--- config.mk ---
export PLATFORM = ihp-sg13g2
export DESIGN_NAME = din_capture_ctrl
export DESIGN_NICKNAME = d
export VERILOG_FILES = /design/src/rtl/din_capture_ctrl_pkg.sv /design/src/rtl/din_capture_ctrl_delay_cnt.sv /design/src/rtl/din_capture_ctrl.sv
export SDC_FILE = /design/constraint.sdc
export NUM_CORES = 1
export LEC_CHECK = 0
export BUFFER_PORTS_ARGS = -buffer_cell sg13g2_buf_4
export CAP_MARGIN = 20
export CORE_MARGIN = 20
export CORE_UTILIZATION = 55
export DETAILED_ROUTE_END_ITERATION = 10
export PLACE_DENSITY_LB_ADDON = 0.3
export SETUP_SLACK_MARGIN = 0.02
export SLEW_MARGIN = 10
export SYNTH_ARGS = -nofsm -noshare
export SYNTH_HDL_FRONTEND = slang
export SYNTH_SLANG_ARGS = --single-unit
--- constraint.sdc ---
create_clock -name i_clk -period 2.8 [get_ports i_clk]
set_clock_uncertainty 0.2 [all_clocks]
set_input_delay 0.7 -clock i_clk [delete_from_list [all_inputs] [get_ports i_clk]]
set_output_delay 0.7 -clock i_clk [all_outputs]
set_load 0.1 [all_outputs]
--- src/rtl/din_capture_ctrl_pkg.sv ---
// Shared types and helpers for the din capture sequencer: state encoding,
// the absolute depth ceiling and the capture-length clamp.
package din_capture_ctrl_pkg;

    typedef enum logic [1:0] {
        ST_IDLE    = 2'd0,
        ST_DELAY   = 2'd1,
        ST_CAPTURE = 2'd2,
        ST_DONE    = 2'd3
    } state_t;

    localparam int DEPTH_MAX = 32;

    // A requested length of 0, or one beyond the bank, means a full-depth capture.
    function automatic int clamp_len(input int len, input int depth);
        return ((len == 0) || (len > depth)) ? depth : len;
    endfunction

endpackage

--- src/rtl/din_capture_ctrl_delay_cnt.sv ---
// Loadable down-counter that times the pre-capture delay; it stops at zero
// and flags the last counted cycle (count == 1).
module capt_delay_cnt #(
    parameter int W = 4
) (
    input  logic         i_clk,
    input  logic         i_rst,
    input  logic         i_load,
    input  logic         i_en,
    input  logic [W-1:0] i_val,
    output logic         o_tc
);

    logic [W-1:0] r_cnt;

    always_ff @(posedge i_clk) begin
        if (i_rst) begin
            r_cnt <= '0;
        end else if (i_load) begin
            r_cnt <= i_val;
        end else if (i_en && (r_cnt != '0)) begin
            r_cnt <= r_cnt - W'(1);
        end
    end

    assign o_tc = (r_cnt == W'(1));

endmodule

--- src/rtl/din_capture_ctrl.sv ---
// Sequencer for the din-sampling DFF bank: arm, wait, capture a window, pulse done.
// Optional CAPT_STUCK_DETECT_EN adds a stuck-sample flag and its value.
//
// state   | meaning
// IDLE    | waiting for start; sample_vec/sample_cnt hold last run
// DELAY   | pre-capture wait, delay counter running
// CAPTURE | capt_en high, one din sample stored per edge
// DONE    | one-cycle done pulse, then back to IDLE
module din_capture_ctrl
    import din_capture_ctrl_pkg::*;
#(
    parameter int DEPTH = 8,
    parameter int DLY_W = 4,
    parameter int LEN_W = 4
) (
    input  logic             i_clk,
    input  logic             i_rst,
    input  logic             i_start,
    input  logic             i_abort,
    input  logic [DLY_W-1:0] i_cfg_delay,
    input  logic [LEN_W-1:0] i_cfg_len,
    input  logic             i_din,
    output logic             o_capt_en,
    output logic             o_busy,
    output logic             o_done,
    output logic [DEPTH-1:0] o_sample_vec,
    output logic [LEN_W-1:0] o_sample_cnt
`ifdef CAPT_STUCK_DETECT_EN
    ,
    output logic             o_stuck,
    output logic             o_stuck_val
`endif
);

    state_t             r_state;
    state_t             w_next;
    logic [LEN_W-1:0]   r_len;
    logic [DEPTH-1:0]   r_sample_vec;
    logic [LEN_W-1:0]   r_sample_cnt;
    logic               w_accept;
    logic               w_cnt_load;
    logic               w_cnt_en;
    logic               w_dly_tc;
    logic               w_last;
    logic               w_capt_en;
    logic               w_busy;
    logic               w_done;

    capt_delay_cnt #(.W(DLY_W)) u_dly_cnt (
        .i_clk  (i_clk),
        .i_rst  (i_rst),
        .i_load (w_cnt_load),
        .i_en   (w_cnt_en),
        .i_val  (i_cfg_delay),
        .o_tc   (w_dly_tc)
    );

    // True in the capture cycle whose closing edge stores the final sample.
    assign w_last = (r_sample_cnt == (r_len - LEN_W'(1)));

    always_ff @(posedge i_clk) begin
        if (i_rst) begin
            r_state <= ST_IDLE;
        end else begin
            r_state <= w_next;
        end
    end

    always_comb begin
        w_next     = r_state;
        w_accept   = 1'b0;
        w_cnt_load = 1'b0;
        w_cnt_en   = 1'b0;
        w_capt_en  = 1'b0;
        w_busy     = 1'b0;
        w_done     = 1'b0;
        case (r_state)
            ST_IDLE: begin
                if (i_start) begin
                    w_accept   = 1'b1;
                    w_cnt_load = 1'b1;
                    w_next     = (i_cfg_delay != '0) ? ST_DELAY : ST_CAPTURE;
                end
            end
            ST_DELAY: begin
                w_busy   = 1'b1;
                w_cnt_en = 1'b1;
                if (i_abort) begin
                    w_next = ST_IDLE;
                end else if (w_dly_tc) begin
                    w_next = ST_CAPTURE;
                end
            end
            ST_CAPTURE: begin
                w_busy    = 1'b1;
                w_capt_en = 1'b1;
                if (i_abort) begin
                    w_next = ST_IDLE;
                end else if (w_last) begin
                    w_next = ST_DONE;
                end
            end
            ST_DONE: begin
                w_done = 1'b1;
                w_next = ST_IDLE;
            end
            default: w_next = ST_IDLE;
        endcase
    end

    // An abort in CAPTURE still keeps the sample taken on that edge.
    always_ff @(posedge i_clk) begin
        if (i_rst) begin
            r_len        <= '0;
            r_sample_vec <= '0;
            r_sample_cnt <= '0;
        end else if (w_accept) begin
            r_len        <= LEN_W'(clamp_len(int'(i_cfg_len), DEPTH));
            r_sample_vec <= '0;
            r_sample_cnt <= '0;
        end else if (w_capt_en) begin
            for (int i = 0; i < DEPTH; i++) begin
                if (r_sample_cnt == LEN_W'(i)) begin
                    r_sample_vec[i] <= i_din;
                end
            end
            r_sample_cnt <= r_sample_cnt + LEN_W'(1);
        end
    end

    assign o_capt_en    = w_capt_en;
    assign o_busy       = w_busy;
    assign o_done       = w_done;
    assign o_sample_vec = r_sample_vec;
    assign o_sample_cnt = r_sample_cnt;

`ifdef CAPT_STUCK_DETECT_EN
    logic r_all1;
    logic r_all0;
    logic r_stuck;
    logic r_stuck_val;

    // Running all-ones / all-zeros flags let the verdict land on the DONE entry edge.
    always_ff @(posedge i_clk) begin
        if (i_rst) begin
            r_all1      <= 1'b0;
            r_all0      <= 1'b0;
            r_stuck     <= 1'b0;
            r_stuck_val <= 1'b0;
        end else if (w_accept) begin
            r_all1      <= 1'b1;
            r_all0      <= 1'b1;
            r_stuck     <= 1'b0;
            r_stuck_val <= 1'b0;
        end else if (w_capt_en) begin
            r_all1 <= r_all1 & i_din;
            r_all0 <= r_all0 & ~i_din;
            if (w_next == ST_DONE) begin
                r_stuck     <= (r_all1 & i_din) | (r_all0 & ~i_din);
                r_stuck_val <= i_din;
            end
        end
    end

    assign o_stuck     = r_stuck;
    assign o_stuck_val = r_stuck_val;
`endif

endmodule
==> results of run 1 <==
[registers in the layout (all words and copies together), names as in the netlist]
register / flops
o_sample_vec: 8
r_state: 2
u_dly_cnt.r_cnt: 4
o_sample_cnt: 4
r_len: 4
[layout make-up]
class | instances | share of cell area [%]
clock buffers | 5 | 1.60
multi-input cells | 105 | 39.0
flip-flops and latches | 22 | 38.0
inverters | 4 | 0.832
repair buffers | 30 | 14.6
clock inverters | 2 | 0.384
tie cells | 22 | 5.63
[worst min path at each step]
stage | start | end | cells after the start
CTS | o_sample_vec[0] | o_sample_vec[0] | 2
floorplan | r_len[2] | r_len[2] | 2
finish | o_sample_vec[0] | o_sample_vec[0] | 2
global route | o_sample_vec[0] | o_sample_vec[0] | 2
detailed placement | o_sample_vec[0] | o_sample_vec[0] | 2
global placement | o_sample_vec[0] | o_sample_vec[0] | 2
[power by group]
| group | internal [mW] | switching [mW] |
|---|---|---|
| Clock | 0.0378 | 0.0653 |
| Combinational | 0.0306 | 0.0438 |
| Sequential | 0.436 | 0.00833 |
[cells in the final DEF, fill, tap and decap left out]
cell type  synthesis  routed
a21o_1             3       3
a21oi_1            8       8
a221oi_1           3       3
a22oi_1            1       1
and2_1             8       8
buf_1              0       3
buf_2              1       5
buf_4              1      27
dfrbpq_1          22      22
inv_1              3       5
inv_2              1       1
mux2_1             8       8
nand2_1            7       7
nand2_2            1       1
nand2b_1           8       8
nand2b_2           2       2
nand3_1            2       2
nand3b_1           5       5
nand4_1            3       3
nor2_1            13      13
nor2b_1            2       2
nor3_1            11      11
nor4_1             6       6
o21ai_1            4       4
or2_1              2       2
or3_1              2       2
or4_1              1       1
tiehi              1      22
xnor2_1            2       2
xor2_1             3       3
[routing by layer]
| metal | wire length, microns | track usage, % |
|---|---|---|
| Metal2 | 2380 | 17.0 |
| Metal3 | 1660 | 8.41 |
| Metal4 | 128 | 0 |
| Metal5 | 0 | 0 |
[critical path, cell delays in order, from the launching register on]
cell and delay [ns]:
dfrbpq_1 0.25, nand2b_1 0.20, nand2_1 0.11, buf_4 0.19
[metrics by stage]
step / instance area (sq um) / worst slack, ns / util [%] / instances / hold slack (ns)
2_1_floorplan: 2410 / 1.05 / - / 156 / 0.0771
3_3_place_gp: 2780 / 1.20 / 72.0 / 183 / 0.0892
3_5_place_dp: 2780 / 1.19 / 72.0 / 183 / 0.102
4_1_cts: 2840 / 0.945 / 73.4 / 190 / 0.119
5_1_grt: 2840 / 0.831 / 73.4 / 190 / 0.137
6_report: 2840 / 0.954 / 73.4 / 190 / 0.112
[cell families (layout without fill, tap and decap cells)]
logic type | Yosys count | after routing | synth area share [%]
simple gates | 73 | 73 | 30.3
flops | 22 | 22 | 47.7
compound gates | 19 | 19 | 8.91
mux | 8 | 8 | 6.42
buf+inv | 7 | 41 | 3.13
xor+xnor | 5 | 5 | 3.21
other cells | 1 | 22 | 0.321
==> impl_summary.txt, run 1 <==
----------------------------------------------------
[Die]
  Initial standard-cell utilization of the core ... between 50% and 60%
  Tap cells ... 0
  I/O pins ... 28
  Width of the die ... 104 microns
  Area of the core ... 0.00386 sq mm
  Area of the die ... 0.0108 sq mm
  Std-Cell Rows ... 16
  Y dimension of the die ... 104 microns

[Finish]
  Antenna diode count ... 0
  Multi-input gate area in the final layout ... 0.00110 sq mm
  Area added between synthesis and finish ... 25.4%
  Post-layout net count ... 203
  Register cell area after layout ... between 0.001 and 0.0015 sq mm
  Fraction of final layout cells sized beyond drive strength 1 ... 18.9%
  FILL cells ... 185

[Setup path]
  Worst Setup End Kind ... primary output
  Cell depth of the worst flop-to-flop path ... 4
  Largest fanout on the critical path ... 7
  Data required time at the worst endpoint ... 1.90 ns
  Worst R2R Start ... r_state[1]
  Critical path startpoint ... r_state[1]
  Arrival time worst endpoint ... 0.95 ns
  End of the worst register-to-register path ... o_sample_vec[3]
  Startpoint-to-endpoint class of the critical path ... reg -> out
  Flop-to-flop setup slack ... between 1.5 and 2 ns
  Element type at the critical path start ... flop
  Setup crit end ... o_busy

[Synth]
  FF+latch count, synth ... 22
  Most frequently used cell type in the post-synthesis netlist ... dfrbpq_1
  Leading register cell type out of synthesis ... dfrbpq_1
  Top area cells in the synthesized netlist ... dfrbpq_1, mux2_1, nor3_1, nor2_1, a21oi_1
  Count of synthesis-stage warnings from yosys ... 1
  Most frequent cells after synthesis ... dfrbpq_1, nor2_1, nor3_1
  Share of the yosys chip area belonging to registers ... 47.7%
  Cell accounting for the most synthesized area ... dfrbpq_1
  Post-synthesis cell count ... about 140
  Syn Std Cell Area ... 0.00226 sq mm
  Mapped Avg Cell Area ... 16.7 sq um
  Count of unique library cells instantiated by Yosys ... 30
  Area share of the leading cell type in the synthesized netlist ... a little under half

[Routing]
  Avg Vias per Cell ... 5.59
  Antenna viol nets, final ... 0
  Routed len/inst ... about 22 microns
  Number of vias in the routed layout ... approximately 1,100
  Violation count after the first detailed-routing iteration ... 81
  WL final ... 4160 microns
  Router iterations before antenna repair ... 4
  DRC violations left ... 0

[Clocking]
  Longest Clk Path Bufs ... 2
  Number of hold-repair buffers added at the cts stage ... 0
  Total clock sinks ... 22
  Clk Tree Root Cell ... buf_2
  Count of instances resized after the clock tree is built ... 0
  Latest clock arrival within the worst-skew pair ... 0.20 ns
  Num CTS Buffers ... 5
  Clock tree from TritonCTS ... built
  Number of buffers inserted by post-CTS setup repair ... 0
  Clock transition at path regs ... 0.06 ns
  H-tree levels ... 2

[Place]
  Buffers on Ports ... 27
  Weighted congestion at the end of routability-driven global placement ... 0.524
  Estimated wirelength of the detail-placed design ... 3440 microns

[STA]
  Final Max Tran Viols ... 0
  Aggregate negative setup slack ... 0 ns
  Peak clock frequency supported by timing ... 0.542 GHz
  Setup-violating endpoint count in the final report ... 0
  Max-slew headroom at the worst pin ... 89.9%
  Transition time of the tightest slew-check pin ... 0.254 ns
  Final clock period utilization by the worst path ... between 60% and 70%
  Pins over their fanout limit ... 0
  Time the worst path needs with I/O delays and setup ... 1.85 ns
  RSZ-0062 raised after global routing ... false
  Number of failing hold endpoints at the final stage ... 0

[GRT]
  First-pass GRT wire length ... ~7100 microns
  Antenna violations before repair ... 0
  Residual overflow from global routing ... 0
  Tot GR Track Use ... 6.06%
  Number of global-route vias before repair ... roughly 1,100
  Largest net degree at the start of global routing ... 9

[Min path]
  Type of the tightest min-delay check ... reg -> reg

[Job]
  Count of maximum capacitance violations ... 0

[Power]
  Power density over the cells ... 219 mW/mm^2
  Worst IR drop on VDD ... 0.00321 V
  Overall power after layout ... between 0.6 and 0.7 mW
  Leakage dissipation ... just under 80 nW

[Outcome]
  Status ... finished clean

----------------------------------------------------
Note: power is estimated with default switching activity, not from simulation.
==> run 2: changes to the inputs <==
clock period = 1.7 ns   (was 2.8 ns; I/O delays follow)
==> run 2 against run 1 <==
Against the previous run:
- first-iteration DRC count fell by 33%
- critical endpoint is now o_capt_en
- sequential power rose by 65%
- sequential cell count did not move
- highest routed layer unchanged
- non-clock buffer count did not move
- critical path type unchanged
- largest power group unchanged
- design area rose by 0.19%
- die area did not move
- via count rose by 1.1%
- critical path depth did not move
==> impl_summary.txt, run 2 (same netlist as run 1, synthesis figures left out) <==
----------------------------------------------------
[Setup path]
  Data required time at the worst endpoint ... 1.07 ns
  Stage delay of the slowest cell on the critical path ... 0.24 ns
  Startpoint-to-endpoint class of the critical path ... reg -> out
  Family with the most delay on the worst path ... buffers and inverters
  Critical-path cell with the highest stage delay ... dfrbpq_1
  WP buf/inv ... 2
  Largest fanout on the critical path ... 8
  Critical Path, Cell by Cell ... nand2b_2 -> inv_2 -> buf_4
  Element type at the critical path start ... flop
  Arrival time worst endpoint ... 0.92 ns
  Worst Setup End Kind ... primary output

[Routing]
  Avg Vias per Cell ... around 5.7
  WL final ... 4220 microns
  Number of vias in the routed layout ... 1,074
  Violation count after the first detailed-routing iteration ... 54
  Antenna viol nets, final ... 0
  Routed len/inst ... 22.2 microns
  DRC violations left ... 0
  Router iterations before antenna repair ... 7

[Place]
  Setup slack after placement ... 0.357 ns
  Number of instances in the placed design ... 183
  Estimated wirelength of the detail-placed design ... 3480 microns
  Buffers on Ports ... 27
  Weighted congestion at the end of routability-driven global placement ... 0.523

[Job]
  Count of maximum capacitance violations ... 0

[STA]
  Time the worst path needs with I/O delays and setup ... about 1.5 ns
  Setup slack after layout ... 0.154 ns
  Final Max Tran Viols ... 0
  Peak clock frequency supported by timing ... 0.647 GHz
  Number of failing hold endpoints at the final stage ... 0
  RSZ-0062 raised after global routing ... false
  Post-Route Hold Slack ... 0.111 ns
  Transition time of the tightest slew-check pin ... 0.244 ns
  Pins over their fanout limit ... 0
  Max-slew headroom at the worst pin ... between 90% and 100%
  Setup-violating endpoint count in the final report ... 0
  Aggregate negative setup slack ... 0 ns
  Final clock period utilization by the worst path ... between 90% and 100%

[Clocking]
  Number of hold-repair buffers added at the cts stage ... 0
  Clock tree from TritonCTS ... built
  Clk Tree Root Cell ... buf_2
  Latest clock arrival within the worst-skew pair ... around 0.20 ns
  H-tree levels ... 2
  Clock transition at path regs ... 0.07 ns
  Num CTS Buffers ... 5
  Total clock sinks ... 22
  Longest Clk Path Bufs ... 2

[Finish]
  Leading cell types in the layout, fill and taps excluded ... buf_4, dfrbpq_1, tiehi
  Number of non-filler instances in the completed layout ... 190
  Post-layout net count ... 203
  Antenna diode count ... 0
  Fraction of final layout cells sized beyond drive strength 1 ... 19.5%
  Most common cell after layout, fill and taps aside ... buf_4
  Max FFs per register ... 8
  Area added between synthesis and finish ... 25.7%
  FILL cells ... around 190

[Die]
  Tap cells ... 0
  Std-Cell Rows ... 16
  Area of the core ... about 0.0039 sq mm
  Initial standard-cell utilization of the core ... 58.6%
  Y dimension of the die ... 104 microns
  Area of the die ... 0.0108 sq mm
  I/O pins ... 28
  Width of the die ... between 100 and 150 microns

[GRT]
  Tot GR Track Use ... 5.97%
  Largest net degree at the start of global routing ... 9
  Antenna violations before repair ... 0
  First-pass GRT wire length ... 6830 microns
  Residual overflow from global routing ... 0
  Number of global-route vias before repair ... 1,090

[Power]
  Leakage dissipation ... 78.3 nW
  Power density over the cells ... 361 mW/mm^2
  Worst IR drop on VDD ... 0.00336 V
  Overall power after layout ... 1.03 mW

[Outcome]
  Status ... finished clean

[Min path]
  Type of the tightest min-delay check ... reg -> reg

----------------------------------------------------
## run 2: tightest hold or removal path, cell delays in order, from the launching register on
cell and delay, ns:
dfrbpq_1 0.19, nand2_1 0.04, a21oi_1 0.05
## run 2: report_power, final
group	switching [mW]	internal, mW	total (mW)
logic	0.0723	0.0509	0.123
clock network	0.109	0.0623	0.171
registers	0.0140	0.718	0.732
## run 2: worst paths after layout
check | start | end | slack, ns | depth (start not counted)
setup / recovery | r_state[0] | o_capt_en | 0.15 | 3
hold / removal | o_sample_vec[0] | o_sample_vec[0] | 0.11 | 2
setup reg to reg | o_sample_cnt[2] | o_sample_vec[6] | 0.40 | 5
hold reg to reg | o_sample_vec[0] | o_sample_vec[0] | 0.11 | 2
## run 2: final cells by class
class                   instances  area (sq um)  share of cell area, %
clock buffers                   5          45.4                   1.60
clock inverters                 2          10.9                  0.383
inverters                       4          23.6                  0.830
multi-input cells             105          1110                   39.1
flip-flops and latches         22          1080                   37.9
tie cells                      22           160                   5.62
repair buffers                 30           414                   14.6
## run 2: stage by stage
stage	cell area, sq um	utilization (%)
final	2840	73.6
after floorplan	2410	-
after detailed placement	2780	72.0
after global routing	2840	73.6
after global placement	2780	72.0
after CTS	2840	73.4
## run 2: routing by layer
layer / routed length, microns / track usage (%) / part of all wire, %
Metal2: 2500 / 17.0 / 59
Metal3: 1640 / 8.14 / 39
Metal4: 81 / 0 / 1.9
Metal5: 0 / 0 / 0
## run 2: what timing repair did
action / in CTS / in global routing
resized for setup: 0 / 1
endpoints found under the setup margin: 0 / 1
hold endpoints to repair: 0 / 0
setup buffers: 0 / 0
